==> src/rtl/spi_mode0_slave_rx.sv <==
// spi_mode0_slave_rx: SPI mode 0 receive-only slave.
// Ports: sclk_i/cs_i/mosi_i in; rx_data/rx_valid/rx_ready FWFT stream;
// busy (frame active), overflow and frame_err one-cycle pulses.
module spi_mode0_slave_rx #(
  parameter int DATA_W      = 8,
  parameter int FIFO_DEPTH  = 4,
  parameter int SYNC_STAGES = 2
) (
  input  logic              clk,
  input  logic              rst_n,
  input  logic              sclk_i,
  input  logic              cs_i,
  input  logic              mosi_i,
  output logic [DATA_W-1:0] rx_data,
  output logic              rx_valid,
  input  logic              rx_ready,
  output logic              busy,
  output logic              overflow,
  output logic              frame_err
);

  localparam int AW = $clog2(FIFO_DEPTH);
  localparam int CW = $clog2(DATA_W);

  typedef enum logic {IDLE, SHIFT} state_t;

  logic [SYNC_STAGES-1:0] sclk_q;
  logic [SYNC_STAGES-1:0] cs_q;
  logic [SYNC_STAGES-1:0] mosi_q;
  logic sclk_prev;
  logic sclk_s, cs_s, mosi_s, rise;

  state_t state, state_nx;
  logic [CW-1:0] bit_cnt, bit_cnt_nx;
  logic [DATA_W-1:0] shreg, shreg_nx;
  logic push, ferr_nx;

  logic [DATA_W-1:0] mem [FIFO_DEPTH];
  logic [AW-1:0] wr_ptr, rd_ptr;
  logic [AW:0] count, count_nx;
  logic [DATA_W-1:0] last_q;
  logic full, pop, wr_en, ovf_nx;

  assign sclk_s = sclk_q[SYNC_STAGES-1];
  assign cs_s   = cs_q[SYNC_STAGES-1];
  assign mosi_s = mosi_q[SYNC_STAGES-1];
  assign rise   = sclk_s & ~sclk_prev & ~cs_s;
  assign busy   = ~cs_s;

  always_ff @(posedge clk or negedge rst_n) begin
    if (!rst_n) begin
      sclk_q    <= '0;
      cs_q      <= '1;
      mosi_q    <= '0;
      sclk_prev <= 1'b0;
    end else begin
      sclk_q    <= {sclk_q[SYNC_STAGES-2:0], sclk_i};
      cs_q      <= {cs_q[SYNC_STAGES-2:0], cs_i};
      mosi_q    <= {mosi_q[SYNC_STAGES-2:0], mosi_i};
      sclk_prev <= sclk_s;
    end
  end

  always_ff @(posedge clk or negedge rst_n) begin
    if (!rst_n) begin
      state   <= IDLE;
      bit_cnt <= '0;
      shreg   <= '0;
    end else begin
      state   <= state_nx;
      bit_cnt <= bit_cnt_nx;
      shreg   <= shreg_nx;
    end
  end

  always_comb begin
    state_nx   = state;
    bit_cnt_nx = bit_cnt;
    shreg_nx   = shreg;
    push       = 1'b0;
    ferr_nx    = 1'b0;
    unique case (state)
      IDLE: begin
        if (!cs_s) begin
          state_nx   = SHIFT;
          bit_cnt_nx = '0;
        end
      end
      SHIFT: begin
        if (cs_s) begin
          state_nx   = IDLE;
          bit_cnt_nx = '0;
          ferr_nx    = (bit_cnt != '0);
        end else if (rise) begin
          shreg_nx = {shreg[DATA_W-2:0], mosi_s};
          if (bit_cnt == CW'(DATA_W-1)) begin
            bit_cnt_nx = '0;
            push       = 1'b1;
          end else begin
            bit_cnt_nx = bit_cnt + 1'b1;
          end
        end
      end
      default: state_nx = IDLE;
    endcase
  end

  // A pop in the same cycle frees the slot a full FIFO needs.
  assign full   = (count == (AW+1)'(FIFO_DEPTH));
  assign pop    = rx_valid & rx_ready;
  assign wr_en  = push & (~full | pop);
  assign ovf_nx = push & full & ~pop;

  always_comb begin
    count_nx = count;
    if (wr_en && !pop) begin
      count_nx = count + 1'b1;
    end else if (pop && !wr_en) begin
      count_nx = count - 1'b1;
    end
  end

  always_ff @(posedge clk) begin
    if (wr_en) begin
      mem[wr_ptr] <= shreg_nx;
    end
  end

  always_ff @(posedge clk or negedge rst_n) begin
    if (!rst_n) begin
      wr_ptr    <= '0;
      rd_ptr    <= '0;
      count     <= '0;
      last_q    <= '0;
      rx_valid  <= 1'b0;
      overflow  <= 1'b0;
      frame_err <= 1'b0;
    end else begin
      if (wr_en) begin
        wr_ptr <= wr_ptr + 1'b1;
      end
      if (pop) begin
        rd_ptr <= rd_ptr + 1'b1;
        last_q <= mem[rd_ptr];
      end
      count     <= count_nx;
      rx_valid  <= (count_nx != '0);
      overflow  <= ovf_nx;
      frame_err <= ferr_nx;
    end
  end

  // Empty FIFO keeps showing the last word handed out.
  assign rx_data = rx_valid ? mem[rd_ptr] : last_q;

endmodule

==> config.mk <==
export PLATFORM = ihp-sg13g2
export DESIGN_NAME = spi_mode0_slave_rx
export DESIGN_NICKNAME = d
export VERILOG_FILES = /design/src/rtl/spi_mode0_slave_rx.sv
export SDC_FILE = /design/constraint.sdc
export NUM_CORES = 1
export LEC_CHECK = 0
export BUFFER_PORTS_ARGS = -buffer_cell sg13g2_buf_2
export CAP_MARGIN = 10
export CORE_ASPECT_RATIO = 1.2
export CORE_UTILIZATION = 55
export DETAILED_ROUTE_END_ITERATION = 8
export PLACE_DENSITY_LB_ADDON = 0.12
export SLEW_MARGIN = 0
export SYNTH_ARGS = -nofsm -noshare
export SYNTH_HDL_FRONTEND = slang
export SYNTH_SLANG_ARGS = --single-unit
==> constraint.sdc <==
create_clock -name clk -period 2.4 [get_ports clk]
set_input_delay 0 -clock clk [delete_from_list [all_inputs] [get_ports clk]]
set_output_delay 0 -clock clk [all_outputs]
set_load 0.05 [all_outputs]
==> ihp-sg13g2_excerpts/config.mk <==
# Excerpt of ihp-sg13g2/config.mk
# A value set with ?= is a default, which the design's own settings replace.
export DONT_USE_CELLS += \
sg13g2_lgcp_1 \
sg13g2_sighold \
sg13g2_slgcp_1 \
sg13g2_dfrbp_2
export IO_PLACER_V ?= Metal2
export IO_PLACER_H ?= Metal3
export MIN_ROUTING_LAYER    ?= Metal2
export MAX_ROUTING_LAYER    ?= Metal5
==> ihp-sg13g2_excerpts/tech.lef <==
# Excerpt of ihp-sg13g2/lef/sg13g2_tech.lef
LAYER Metal2
  TYPE ROUTING ;
  DIRECTION VERTICAL ;
  PITCH 0.48 ;
  WIDTH 0.20 ;
END Metal2
LAYER Metal3
  TYPE ROUTING ;
  DIRECTION HORIZONTAL ;
  PITCH 0.42 ;
  WIDTH 0.20 ;
END Metal3
LAYER Metal4
  TYPE ROUTING ;
  DIRECTION VERTICAL ;
  PITCH 0.48 ;
  WIDTH 0.20 ;
END Metal4
LAYER Metal5
  TYPE ROUTING ;
  DIRECTION HORIZONTAL ;
  PITCH 0.42 ;
  WIDTH 0.20 ;
END Metal5
# Excerpt of ihp-sg13g2/lef/sg13g2_stdcell.lef
SITE CoreSite
  CLASS CORE ;
  SIZE 0.48 BY 3.78 ;
END CoreSite
==> ihp-sg13g2_excerpts/setRC.tcl <==
# Excerpt of ihp-sg13g2/setRC.tcl
# kohm/um and pF/um, for estimates until the routed wires are extracted.
set_layer_rc -layer Metal2 -resistance 2.53519E-03 -capacitance 1.69121E-04
set_layer_rc -layer Metal3 -resistance 1.54329E-03 -capacitance 1.82832E-04
set_layer_rc -layer Metal4 -resistance 6.31424E-04 -capacitance 1.66454E-04
set_layer_rc -layer Metal5 -resistance 6.84051E-04 -capacitance 8.57431E-05
set_wire_rc -signal -resistance 2.07259E-03 -capacitance 1.73072E-04
set_wire_rc -clock -resistance 2.48603E-03 -capacitance 1.44812E-04
==> ihp-sg13g2_excerpts/cells.lib <==
/* Excerpt of the cell library that the flow read, with its values unchanged. Cells: for some kinds
   of gate, the type with the most total area after synthesis (run 1). Some cells of the worst setup
   path after synthesis (run 1) are included. Delay tables are given for some arcs of that path. The
   other tables are samples, cut to their first index points. Everything else is left out. */
/* ihp-sg13g2/lib/sg13g2_stdcell_typ_1p20V_25C.lib */
library (sg13g2_stdcell_typ_1p20V_25C) {
  delay_model : table_lookup;
  capacitive_load_unit (1,pf);
  leakage_power_unit : "1pW";
  time_unit : "1ns";
  voltage_unit : "1V";
  nom_temperature : 25;
  nom_voltage : 1.2;
  operating_conditions (sg13g2_stdcell_typ_1p20V_25C) {
    process : 1;
    temperature : 25;
    voltage : 1.2;
  }
  power_lut_template (POWER_7x7ds1) {
    variable_1 : input_transition_time;
    variable_2 : total_output_net_capacitance;
  }
  lu_table_template (TIMING_DELAY_7x7ds1) {
    variable_1 : input_net_transition;
    variable_2 : total_output_net_capacitance;
  }
  power_lut_template (passive_POWER_7x1ds1) {
    variable_1 : input_transition_time;
  }
  cell (sg13g2_buf_4) {
    area : 14.5152;
    cell_leakage_power : 337.354;
    pin (X) {
      direction : "output";
      function : "A";
      timing () {
        related_pin : "A";
        timing_sense : positive_unate;
        timing_type : combinational;
        cell_fall (TIMING_DELAY_7x7ds1) {
          index_1 ("0.0186, 0.0966, 0.174, 0.3294, 0.6408, 1.263, 2.5074");
          index_2 ("0.001, 0.0936, 0.156, 0.2592, 0.432, 0.72, 1.2");
          values ( \
            "0.0624446, 0.126646, 0.162059, 0.219971, 0.3164, 0.47678, 0.744084", \
            "0.0998451, 0.165055, 0.200625, 0.258456, 0.354944, 0.515315, 0.782426", \
            "0.124525, 0.191821, 0.227359, 0.285247, 0.381483, 0.541902, 0.809068", \
            "0.159644, 0.231784, 0.267445, 0.325087, 0.421314, 0.581694, 0.848629", \
            "0.206049, 0.287523, 0.324136, 0.381138, 0.476863, 0.636349, 0.903047", \
            "0.260422, 0.356317, 0.393672, 0.451581, 0.546171, 0.704788, 0.970741", \
            "0.316414, 0.433542, 0.476436, 0.536923, 0.632485, 0.792146, 1.05667" \
          );
        }
      }
    }
    pin (A) {
      direction : "input";
      capacitance : 0.00370215;
      rise_capacitance : 0.0038592;
      fall_capacitance : 0.00354511;
    }
  }
  cell (sg13g2_dfrbpq_1) {
    area : 48.9888;
    cell_leakage_power : 510.516;
    pin (Q) {
      direction : "output";
      function : "IQ";
      timing () {
        related_pin : "CLK";
        timing_sense : non_unate;
        timing_type : rising_edge;
        cell_rise (TIMING_DELAY_7x7ds1) {
          index_1 ("0.0186, 0.0966, 0.174, 0.3294, 0.6408, 1.263, 2.5074");
          index_2 ("0.001, 0.0234, 0.039, 0.0648, 0.108, 0.18, 0.3");
          values ( \
            "0.156312, 0.221556, 0.264872, 0.336742, 0.456284, 0.655461, 0.98727", \
            "0.193883, 0.259702, 0.303134, 0.374646, 0.494267, 0.693571, 1.02603", \
            "0.219552, 0.28525, 0.328671, 0.400172, 0.519756, 0.718981, 1.05283", \
            "0.258003, 0.323679, 0.367198, 0.438686, 0.558207, 0.75734, 1.0894", \
            "0.313349, 0.378983, 0.422406, 0.494019, 0.613563, 0.812697, 1.14462", \
            "0.389671, 0.455303, 0.498808, 0.570266, 0.689911, 0.889149, 1.22102", \
            "0.492522, 0.55849, 0.601935, 0.673454, 0.793027, 0.992345, 1.32417" \
          );
        }
      }
    }
    pin (CLK) {
      direction : "input";
      capacitance : 0.00276968;
      rise_capacitance : 0.00296935;
      fall_capacitance : 0.00253673;
      internal_power () {
        rise_power (passive_POWER_7x1ds1) {
          index_1 ("0.0186, 0.0966, 0.174");
          values ( \
            "0.0110468, 0.0106605, 0.0106869" \
          );
        }
      }
    }
    pin (D) {
      direction : "input";
      capacitance : 0.00141962;
      rise_capacitance : 0.00140953;
      fall_capacitance : 0.00142972;
    }
    pin (RESET_B) {
      direction : "input";
      capacitance : 0.00508666;
      rise_capacitance : 0.00509659;
      fall_capacitance : 0.00507838;
    }
    ff (IQ,IQN) {
      clear : "RESET_B'";
      clocked_on : "CLK";
      next_state : "D";
    }
  }
  cell (sg13g2_mux2_1) {
    area : 18.144;
    cell_leakage_power : 246.339;
    pin (X) {
      direction : "output";
      function : "(!S*A0)+(S*A1)";
      internal_power () {
        related_pin : "S";
        rise_power (POWER_7x7ds1) {
          index_1 ("0.0186, 0.0966, 0.174");
          index_2 ("0.001, 0.0234");
          values ( \
            "0.00907677, 0.00945737", \
            "0.00898543, 0.00934673", \
            "0.00895423, 0.00924473" \
          );
        }
      }
    }
    pin (A0) {
      direction : "input";
      capacitance : 0.00278055;
      rise_capacitance : 0.00282301;
      fall_capacitance : 0.00273808;
    }
    pin (A1) {
      direction : "input";
      capacitance : 0.00288461;
      rise_capacitance : 0.0029269;
      fall_capacitance : 0.00284232;
    }
    pin (S) {
      direction : "input";
      capacitance : 0.00505031;
      rise_capacitance : 0.00509659;
      fall_capacitance : 0.00500403;
    }
  }
  cell (sg13g2_xnor2_1) {
    area : 14.5152;
    cell_leakage_power : 194.767;
    pin (Y) {
      direction : "output";
      function : "!(A^B)";
    }
    pin (A) {
      direction : "input";
      capacitance : 0.00562179;
      rise_capacitance : 0.00565498;
      fall_capacitance : 0.0055886;
    }
    pin (B) {
      direction : "input";
      capacitance : 0.00508831;
      rise_capacitance : 0.00510961;
      fall_capacitance : 0.00506701;
    }
  }
}
# Word level (Yosys, flattened, before mapping)
# Memory sizes are Yosys's and may differ from the RTL's.
# Index checks and enable logic that the tools add are counted.
[totals]
inputBits = 6
n_memories = 1
ramBits = 32
register_bits = 37
[classes]
muxes = 20
n_bitwise = 12
addsub = 5
n_eq_ne = 4
reduce_logical = 7
[mem_list]
columns = ["memory", "words", "word_bits", "read_ports", "rd_clocked_by_memory_dff", "wr", "line_no", "text"]
rows = [
  ["mem", 4, 8, 1, 0, 1, "38", "logic [DATA_W-1:0] mem [FIFO_DEPTH];"],
]
[ops]
columns = ["op", "count"]
rows = [
  ["two-way mux 8 bit", 4],
  ["two-way mux 3 bit", 6],
  ["two-way mux 1 bit", 9],
  ["adder 3 x 1 -> 3 bit (second input constant)", 2],
  ["bitwise AND 1 bit", 6],
  ["== test 3 bit (second input constant)", 2],
  ["case mux 3 bit (2 select lines)", 1],
  ["nonzero test 3 bit", 2],
  ["NOT 1 bit", 5],
  ["adder 2 x 1 -> 2 bit (second input constant)", 2],
  ["!= test 3 bit (second input constant)", 1],
  ["subtractor 3 x 1 -> 3 bit (second input constant)", 1],
  ["logical AND 1 bit", 2],
  ["zero test 1 bit", 2],
  ["!= test 2 bit (second input constant)", 1],
  ["AND reduction 2 bit", 1],
  ["OR 1 bit", 1],
]

# Depth between registers and ports, before layout
# Gate-level depths: netlist (run 1).
[depth]
ltp_word = 12
mapped_depth = 7

# Worst setup path after synthesis (run 1)
# Ideal clock, no wire load.
[synth_path]
kind = "flip-flop to flip-flop"
from = "register cs_q[1]"
to = "memory mem[1][0]"
setup_ps = 118
required_ps = 2282
t_arrival_ps = 1183
path_stages_with_launch = 7
setup_slack_ps = 1099
path_cell_list = "dfrbpq_1 > nand2_2 > nor4_2 > and2_2 > nand3b_1 > buf_4 > mux2_1"
[synth_via]
elab_chain_len = 8
[synth_lines]
columns = ["item", "line_no", "text"]
rows = [
  ["start: declaration", "28", "logic [SYNC_STAGES-1:0] cs_q;"],
  ["start signal: assignment", "58", "cs_q <= {cs_q[SYNC_STAGES-2:0], cs_i};"],
  ["NOT 1 bit", "47", "assign rise = sclk_s & ~sclk_prev & ~cs_s;"],
  ["bitwise AND 1 bit", "47", ""],
  ["two-way mux 1 bit", "94", "end else if (rise) begin"],
  ["two-way mux 1 bit", "90", "if (cs_s) begin"],
  ["two-way mux 1 bit", "82", "unique case (state)"],
  ["bitwise AND 1 bit", "111", "assign wr_en = push & (~full | pop);"],
  ["two-way mux 1 bit", "124", "if (wr_en) begin"],
  ["two-way mux 1 bit (implied by the code)", "125", "mem[wr_ptr] <= shreg_nx;"],
  ["end: declaration", "38", ""],
]
# Parallel ways exist; a longest one is shown, timed or not.

# Worst setup path after layout (run 1)
[layout_path]
from = "register cs_q[1]"
to = "memory mem[2][3]"
# The elaborated chain is that of the path after synthesis.

# Cells and area after synthesis (run 1), for the excerpt's cell types
[synth_cell_usage]
columns = ["lib_cell", "count", "area_um2"]
rows = [
  ["dfrbpq_1", 69, 3380.2],
  ["mux2_1", 59, 1070.5],
  ["buf_4", 5, 72.6],
  ["xnor2_1", 5, 72.6],
  ["other types (23)", 62, 785.6],
  ["all cells", 200, 5381.4],
]

# Worst setup path after synthesis (run 1), arc by arc
# Ideal clock, no wire load.
[synth_path_start]
kind = "flip-flop to flip-flop"
launch_clock_arrival_ns = 0.0000
[synth_arcs]
columns = ["lib_cell", "arc", "edge_in_out", "input_slew_ns", "load_cap_pF", "cell_delay_ns"]
rows = [
  ["dfrbpq_1", "CLK to Q", "rise to rise", 0.0000, 0.0688, 0.3389],
  ["nand2_2", "B to Y", "rise to fall", 0.2853, 0.0201, 0.1477],
  ["nor4_2", "C to Y", "fall to rise", 0.1013, 0.0140, 0.1949],
  ["and2_2", "A to X", "rise to rise", 0.1823, 0.0173, 0.1753],
  ["nand3b_1", "B to Y", "rise to fall", 0.0582, 0.0036, 0.0848],
  ["buf_4", "A to X", "fall to fall", 0.0608, 0.0429, 0.1119],
  ["mux2_1", "S to X", "fall to rise", 0.0478, 0.0014, 0.1293],
]
[synth_path_end]
t_arrival_ns = 1.1828
required_ns = 2.2822
setup_slack_ns = 1.0994

==> impl_results.md, run 1 <==
- Status: complete, but fails checks
- Failing checks: fanout limit
- Compound-Gate Fraction of Synth Area: 1.85%
- Switch share: 17.9%
- Critical-path maximum fanout: 8
- Antenna Cells: 0
- First-pass GRT wire length: 11,800 um
- Fin. max-slew vios: 0
- Worst-case clock buffer depth: 2
- YS warnings: 1
- XOR/XNOR Fraction of Synth Area: 1.35%
- Critical path class: flip-flop to flip-flop
- Taps Inserted: 0
- FF-to-FF Start: cs_q[1]$_DFF_PN1_
- Period minus WS final: 1.67 ns
- Post-CTS Repair Setup Buffers: 0
- Routed wl Metal4: 68 um
- CTS tree: built
- Vias per cell: 5.80
- Hold path start: sclk_i
- Core Region: 9500 um2
- Sequential share of the synthesized area: 62.8%
- CP Launch Type: flip-flop
- HP Class: primary input to flip-flop
- Placed inst area: 5740 um2
- Final setup fails: 0
- Mapped Avg Cell Area: 26.9 um2
- Worst reg2reg path endpoint: mem[2][3]$_DFFE_PP_
- Top-area cell type share of the netlist area: 62.8%
- Detailed Place HPWL: 5300 um
- Overall power: 0.00295 W
- Gpl congestion: 0.455
- H-tree levels: 4
- Yosys top cell by area: dfrbpq_1
- CP required: 2.61 ns
- Max-fanout violation count: 1
- Final #Nets: 280
- Max_cap viols: 0
- Port bufs: 17
- Vias in the first global route: 1,816
- Tot GR Track Use: 6.34%
- Final hold viol count: 0
- Simple-Gate Fraction of Synth Area: 5.80%
- CTS Buf Count: 17
- Top FF cell, synth: dfrbpq_1
- Lkg Pwr: 242 nW
- Final Skew: 0.00178 ns
- Syn Inst Count: 200
- Library cells used by synthesis: 27
- Top cells by area, synth: dfrbpq_1, mux2_1, mux4_1
- Setup crit end kind: flip-flop
- Worst slew pin tran: 0.581 ns
- Initial antenna violation count: 0
- Grt ovf: 0
- Register area: 3380 um2
- Post-Route Setup TNS: 0 ns
- Net Switching: 0.000526 W
- Hold depth: 2
- Post-route ant nets: 0
- Setup WS post-layout: 0.729 ns
- Synth top cells by count: dfrbpq_1, mux2_1, mux4_1
- Fraction of layout cells with a size suffix above 1: 13.1%
- Die span in x: 125 um
- Total number of vias: 1,640
- DRC viols: 0
- Largest net degree at the start of global routing: 17
- RSZ-0062 raised after global routing: false
- Yosys reg bits: 69
- Place WS: 0.726 ns
- Clk Latency, worst-skew pair: 0.33 ns
- CTS Sinks: 69
- FMAX: 0.599 GHz
- I/O pin count: 18
- Period utilization: 69.6%
- Power Dens Cells: 470 nW/um2
- Count leader, synth: dfrbpq_1
- Initial DRC Count: 64
- Sequential Power Share: 59.0%
- WL final: 7480 um
- Worst EP arrival: 1.88 ns
- Non-Filler Cell Area, Final: 6270 um2
- Combinational share of power: 12.8%
- Int Pwr: 0.00242 W
- Hold EP: sclk_q[0]$_DFF_PN0_
- Mapped Area: 5380 um2
- Slew HR: 76.8%
- WHS: 0.129 ns
- Worst VDD drop: 0.00472 V
- Clock slew at reported path FFs: 0.03 ns
- Die ar.: 18,000 um2
- Initial DRT Pass Iterations: 4
- Footprint of the multi-input gates: 1860 um2
- R2R setup slack: 0.73 ns
- Layout area overhead: 16.6%
- Average routed wire per standard cell: 26.4 um
- Root Driver: buf_4
- Main combinational cell family by area after synthesis: multiplexers
- Clock power frac: 28.2%
- Mux share of post-synthesis cell area: 25.6%
- Starting Density: 56.6%
- R2R cell count: 5
- WL Metal2: 4190 um
- FILL cells: 433
- Metal3 Wirelength: 3230 um
- Chip height: 143 um
- Std-Cell Rows: 28
## power by group through the flow
| stage | registers, W | clock network (W) | logic (W) |
|---|---|---|---|
| after floorplan | 0.00172 | 0 | 0.000335 |
| after global placement | 0.00175 | 0 | 0.000373 |
| after detailed placement | 0.00175 | 0 | 0.000376 |
| after CTS | 0.00174 | 0.000845 | 0.000383 |
| after global routing | 0.00175 | 0.000897 | 0.000401 |
| final | 0.00174 | 0.000831 | 0.000378 |
## per-stage QoR
step                util (%)  cells
finish                  66.0    283
detailed placement      60.4    250
global route            66.0    283
CTS                     66.0    283
floorplan                  -    231
global placement        60.4    250
## metal layers
metal   vias to the layer above  track usage [%]  share of wire, %
Metal5                        -                0                 0
Metal4                        0                0              0.91
Metal3                       13             9.55                43
Metal2                      715             16.9                56
Metal1                      912                -                 -
## final cells by class
type | instances | share of cell area (%)
Timing Repair Buffer | 33 | 5.03
Clock inverter | 11 | 0.955
Clock buffer | 17 | 6.25
Sequential cell | 69 | 53.9
Inverter | 6 | 0.521
Tie cell | 32 | 3.70
Multi-Input combinational cell | 115 | 29.6
## flip-flops by register name (all words and copies together) (netlist names)
register	cells
sclk_q	2
rx_valid	1
bit_cnt	3
rd_ptr	2
mem	32
count	3
shreg	8
wr_ptr	2
mosi_q	2
sclk_prev	1
state	1
cs_q	2
overflow	1
frame_err	1
last_q	8
## critical path, cell delays in order (launching register included)
cell and delay, ns:
dfrbpq_1 0.24, nand2_2 0.13, nor4_2 0.24, and2_2 0.20
nand3_1 0.49, mux2_1 0.25
## worst max path at each step
stage	end	start	slack (ns)	depth (start not counted)
2_1_floorplan	mem[1][0]$_DFFE_PP_	cs_q[1]$_DFF_PN1_	1.10	6
3_3_place_gp	mem[2][3]$_DFFE_PP_	cs_q[1]$_DFF_PN1_	0.73	5
3_5_place_dp	mem[3][4]$_DFFE_PP_	cs_q[1]$_DFF_PN1_	0.73	5
4_1_cts	mem[2][3]$_DFFE_PP_	cs_q[1]$_DFF_PN1_	0.72	5
5_1_grt	mem[2][3]$_DFFE_PP_	cs_q[1]$_DFF_PN1_	0.57	5
6_report	mem[2][3]$_DFFE_PP_	cs_q[1]$_DFF_PN1_	0.73	5
## logic make-up after synthesis
kind of cell,count (synthesis)
other,1
muxes,67
DFF,69
AOI/OAI and AO/OA,10
buffers and inverters,15
and+or+nand+nor,33
xor gates and xnor gates,5
## cells in the final DEF (no fill, tap or decap), drive strengths merged, types with 2 or more instances in the layout
master and n:
dfrbpq 69, mux2 59, buf 45, tiehi 32
inv 17, mux4 8, nor2 6, o21ai 6
nand3 5, xnor2 5, dlygate4sd3 5, nand2 5
nor3 4, and2 4, a22oi 2, nor2b 2
## repair_timing
| item | CTS | global route |
|---|---|---|
| hold buffers | 5 | 0 |
| resized for setup | 0 | 0 |
| hold endpoints to repair | 5 | 0 |
Power figures use the tool's default switching activity.
==> run 2: changes to the inputs <==
ABC_AREA = 1   (was not set)
CORE_UTILIZATION = 53   (was 55)
clock period = 1.36 ns   (was 2.4 ns; I/O delays follow)
==> impl_results.md, run 2 <==
- Status: complete, but fails checks
- Failing checks: fanout limit
- Post-Route Setup TNS: 0 ns
- Root Driver: buf_4
- Sequential Power Share: 52.3%
- Library cells used by synthesis: 20
- DRC viols: 0
- Final hold viol count: 0
- Hold path start: mosi_i
- Average routed wire per standard cell: 18.9 um
- YS warnings: 1
- Worst-case clock buffer depth: 2
- Detailed Place HPWL: 6210 um
- FMAX: 0.805 GHz
- Initial DRT Pass Iterations: 4
- Most used routing layer: Metal2
- Count leader, synth: dfrbpq_1
- CTS Sinks: 69
- Commonest non-fill, non-tap cell in the layout: dfrbpq_1
- Vias per cell: 5.27
- Chip height: 147 um
- Clock slew at reported path FFs: 0.03 ns
- Overall power: 0.00605 W
- Switch share: 26.9%
- Final setup fails: 0
- Lkg Pwr: 266 nW
- Critical path's slowest cell: dfrbpq_1
- Critical-path maximum fanout: 6
- Initial antenna violation count: 0
- Worst VDD drop: 0.0155 V
- Top flop regs: mem (32), last_q (8), shreg (8)
- CP top delay family: simple AND/OR/NAND/NOR gates
- HP Class: primary input to flip-flop
- Hold depth: 2
- Core Region: 10,200 um2
- Grt Metal4 use: 0%
- Die ar.: 18,900 um2
- CP required: 1.56 ns
- Worst Path Buf+Inv: 1
- Fin. max-slew vios: 0
- Sequential share of the synthesized area: 60.8%
- Antenna Cells: 0
- Mapped Area: 5560 um2
- Int Pwr: 0.00442 W
- Net Switching: 0.00163 W
- Max-fanout violation count: 1
- Top-area cell type share of the netlist area: 60.8%
- Yosys top cell by area: dfrbpq_1
- Power Dens Cells: 915 nW/um2
- Worst reg2reg path endpoint: mem[1][2]$_DFFE_PP_
- RSZ-0062 raised after global routing: false
- Largest net degree at the start of global routing: 17
- Most frequent cells in the layout: dfrbpq_1, o21ai_1, inv_1, nand2_1, a21oi_1
- I/O pin count: 18
- Period minus WS final: 1.24 ns
- Top cells by area, synth: dfrbpq_1, o21ai_1, nand2_1
- Taps Inserted: 0
- Clk Latency, worst-skew pair: 0.33 ns
- Grt Metal2 use: 15.8%
- CTS tree: built
- Combinational share of power: 23.4%
- Max reg flops: 32
- Yosys reg bits: 69
- CP Cell Sequence: nand2_1 > nor2_1 > nand2_2 > nor2_2 > nand2_2 > nor2_2 > buf_1 > nand2_1 > o21ai_1
- Hold EP: mosi_q[0]$_DFF_PN0_
- Worst EP arrival: 1.44 ns
- Grt ovf: 0
- CTS Buf Count: 17
- Top FF cell, synth: dfrbpq_1
- Total number of vias: 2,283
- Tot GR Track Use: 6.49%
- Starting Density: 54.5%
- Layout area overhead: 18.9%
- R2R setup slack: 0.12 ns
- Worst slew pin tran: 0.220 ns
- Period utilization: 91.3%
- FF-to-FF Start: bit_cnt[0]$_DFFE_PN0P_
- R2R cell count: 9
- Setup crit end kind: flip-flop
- H-tree levels: 4
- Gpl congestion: 0.466
- Most flops, register: mem
- Fraction of layout cells with a size suffix above 1: 13.6%
- Max_cap viols: 0
- GR Layer Usage Metal3: 10.6%
- Vias in the first global route: 2,308
- Synth top cells by count: dfrbpq_1, o21ai_1, nand2_1
- Port bufs: 17
- Post-route ant nets: 0
- Slew HR: 91.2%
- Mapped Avg Cell Area: 16.7 um2
- Syn Inst Count: 334
- WL final: 8180 um
- Crit-path max cell delay: 0.22 ns
- First-pass GRT wire length: 13,400 um
- Final #Nets: 430
- Initial DRC Count: 99
- Final Skew: 0.00424 ns
- Critical path class: flip-flop to flip-flop
- Die span in x: 129 um
- Std-Cell Rows: 29
- CP Launch Type: flip-flop
- Clock power frac: 24.3%
- Final cell count without fillers: 433
- DP Cell Count: 399
-- run 2: how the worst max path moves through the flow --
stage | to | startpoint | slack, ns | cells past startpoint
final | mem[1][2]$_DFFE_PP_ | bit_cnt[0]$_DFFE_PN0P_ | 0.12 | 9
after detailed placement | mem[1][0]$_DFFE_PP_ | bit_cnt[0]$_DFFE_PN0P_ | 0.12 | 9
after floorplan | mem[1][6]$_DFFE_PP_ | cs_q[1]$_DFF_PN1_ | 0.02 | 9
after global placement | mem[3][7]$_DFFE_PP_ | cs_q[1]$_DFF_PN1_ | 0.16 | 9
after global routing | rx_data[7] | rd_ptr[0]$_DFFE_PN0P_ | 0.006 | 6
after CTS | rx_data[2] | rd_ptr[1]$_DFFE_PN0P_ | 0.05 | 6
-- run 2: final cells by class --
cell class / instances / area (um2)
fill: 498 / 3600
sequential: 69 / 3380
multi-input combinational: 208 / 1800
timing repair buffer: 57 / 528
clock buffer: 17 / 392
tie: 32 / 232
inverter: 39 / 214
clock inverter: 11 / 59.9
-- run 2: power groups by stage --
stage	Sequential, W	Combinational [W]	Clock [W]
finish	0.00316	0.00142	0.00147
global route	0.00319	0.00156	0.00159
CTS	0.00316	0.00141	0.00150
detailed placement	0.00318	0.00139	0
global placement	0.00318	0.00137	0
floorplan	0.00315	0.00101	0
-- run 2: metal layers --
layer,up-vias,wire length (um)
Metal5,-,0
Metal4,0,154
Metal3,28,3590
Metal2,969,4440
Metal1,1286,-
-- run 2: kinds of logic (layout without fill, tap and decap cells) --
kind of cell	Yosys count	in the layout	synth area share [%]
simple gates	109	109	15.7
compound gates	95	95	15.5
xor+xnor	4	4	1.04
other cells	1	32	0.131
flops	69	69	60.8
buf+inv	56	124	6.82
-- run 2: through the flow --
stage	utilization [%]	area [um2]	hold slack, ns	worst slack [ns]
after floorplan	-	5790	0.0322	0.0195
after global placement	59.2	6040	0.0908	0.159
after detailed placement	59.2	6040	0.0918	0.124
after CTS	64.5	6580	0.119	0.0463
after global routing	64.8	6610	0.110	0.00553
final	64.8	6610	0.132	0.118
-- run 2: what timing repair did --
action,4_1_cts,5_1_grt
setup endpoints to repair,4,17
hold buffers,5,0
gates resized for setup,3,10
setup buffers,0,1
endpoints found under the hold margin,8,0
pin swaps,0,1
==> run 3: changes to the inputs <==
CELL_PAD_IN_SITES_DETAIL_PLACEMENT = 1   (was not set)
CELL_PAD_IN_SITES_GLOBAL_PLACEMENT = 1   (was not set)
CORE_UTILIZATION = 43   (was 53)
==> impl_results.md, run 3 (same netlist as run 2, synthesis figures left out) <==
- Status: complete, but fails checks
- Failing checks: fanout limit
- Initial DRT Pass Iterations: 4
- Final cell count without fillers: 433
- Starting Density: 44.5%
- Routed wl Metal4: 102 um
- Grt ovf: 0
- Max reg flops: 32
- Core Region: 12,500 um2
- Vias in the first global route: 2,487
- Critical path class: flip-flop to flip-flop
- CP Launch Type: flip-flop
- Post-route ant nets: 0
- Metal3 Wirelength: 3810 um
- Max-fanout violation count: 1
- Antenna Cells: 0
- Chip height: 160 um
- CTS tree: built
- Tot GR Track Use: 6.11%
- Place WS: 0.00328 ns
- Initial antenna violation count: 0
- Clock slew at reported path FFs: 0.03 ns
- Max_cap viols: 0
- First-pass GRT wire length: 15,000 um
- Initial DRC Count: 74
- Gpl congestion: 0.436
- Port bufs: 17
- H-tree levels: 4
- CTS Sinks: 69
- Layout area overhead: 19.3%
- Root Driver: buf_4
- Worst VDD drop: 0.0110 V
- DRC viols: 0
- Clk Latency, worst-skew pair: 0.33 ns
- Worst-case clock buffer depth: 2
- CP required: 1.56 ns
- WL Metal2: 5270 um
- Die ar.: 22,200 um2
- Register area: 3380 um2
- Period utilization: 91.6%
- DP Cell Count: 396
- Vias per cell: 5.38
- Footprint of the multi-input gates: 1810 um2
- Final hold viol count: 0
- Largest net degree at the start of global routing: 17
- Final Skew: 0.00448 ns
- Commonest non-fill, non-tap cell in the layout: dfrbpq_1
- Most flops, register: mem
- Period minus WS final: 1.25 ns
- HP Class: primary input to flip-flop
- Final setup fails: 0
- Average routed wire per standard cell: 21.2 um
- Critical-path maximum fanout: 8
- Std-Cell Rows: 32
- WHS: 0.136 ns
- Total number of vias: 2,331
- Worst slew pin tran: 0.235 ns
- Post-Route Setup TNS: 0 ns
- R2R setup slack: 0.11 ns
- Final #Nets: 430
- Overall power: 0.00615 W
- Fraction of layout cells with a size suffix above 1: 12.9%
- Top flop regs: mem (32), last_q (8), shreg (8)
- CTS Buf Count: 17
- Slew HR: 90.6%
- Setup crit end kind: flip-flop
- Power Dens Cells: 927 nW/um2
- Most frequent cells in the layout: dfrbpq_1, o21ai_1, inv_1, nand2_1, a21oi_1
- Setup WS post-layout: 0.114 ns
- Worst EP arrival: 1.45 ns
- Taps Inserted: 0
- I/O pin count: 18
- Fin. max-slew vios: 0
- FILL cells: 847
- FMAX: 0.803 GHz
- Die span in x: 139 um
- Lkg Pwr: 359 nW
- Detailed Place HPWL: 6820 um
- WL final: 9180 um
## run 3: changes by cell type in the layout (fill, tap and decap cells not counted)
cell / change
buf_1: +4
buf_2: -9
buf_4: +5
nand2_1: -1
nand2_2: +1
nor2_1: -1
nor2_2: +1
nor2b_1: +1
nor2b_2: -1
## run 3: per-stage QoR
step | util (%) | area, um2
2_1_floorplan | - | 5790
3_3_place_gp | 48.1 | 6010
3_5_place_dp | 48.1 | 6010
4_1_cts | 52.4 | 6540
5_1_grt | 53.1 | 6630
6_report | 53.1 | 6630
## run 3: repair_timing
item,4_1_cts,5_1_grt
endpoints found under the hold margin,8,0
pin swaps,0,1
setup buffers,0,4
gates resized for setup,2,14
setup endpoints to repair,8,39
hold buffers,5,0
cloned,0,0
## run 3: worst max-delay path, cell delays in order, from the launching register on
cell      delay, ns
dfrbpq_1       0.23
nand2_2        0.09
nor2_2         0.09
nand2_2        0.11
nor2_2         0.13
nand2_2        0.11
nor2_2         0.07
buf_1          0.16
nand2_1        0.08
o21ai_1        0.05
## run 3: final cells by class
| class | instances | area share (%) |
|---|---|---|
| clock buffers | 17 | 5.91 |
| clock inverters | 11 | 0.903 |
| inverters | 39 | 3.23 |
| multi-input cells | 208 | 27.2 |
| flip-flops and latches | 69 | 51.0 |
| tie cells | 32 | 3.50 |
| repair buffers | 57 | 8.26 |
## run 3: power breakdown
part / internal (W) / switching, W
Combinational: 0.000541 / 0.000964
Sequential: 0.00304 / 0.000121
Clock: 0.000910 / 0.000573
## run 3: metal layers
metal / GRT usage (%) / vias up / share of wire [%]
Metal4: 0.0835 / 0 / 1.1
Metal2: 16.1 / 1023 / 57
Metal5: 0 / - / 0
Metal1: - / 1290 / -
Metal3: 9.15 / 18 / 42
## run 3: worst paths after layout
check                                  startpoint  cells past startpoint                     to
min                                        sclk_i                      2    sclk_q[0]$_DFF_PN0_
min in group asynchronous                   rst_n                      2  last_q[7]$_DFFE_PN0P_
max                        bit_cnt[0]$_DFFE_PN0P_                      9    mem[3][3]$_DFFE_PP_
max in group asynchronous                   rst_n                      4  rd_ptr[0]$_DFFE_PN0P_
max reg2reg                bit_cnt[0]$_DFFE_PN0P_                      9    mem[3][3]$_DFFE_PP_
min reg2reg                   mosi_q[0]$_DFF_PN0_                      0    mosi_q[1]$_DFF_PN0_
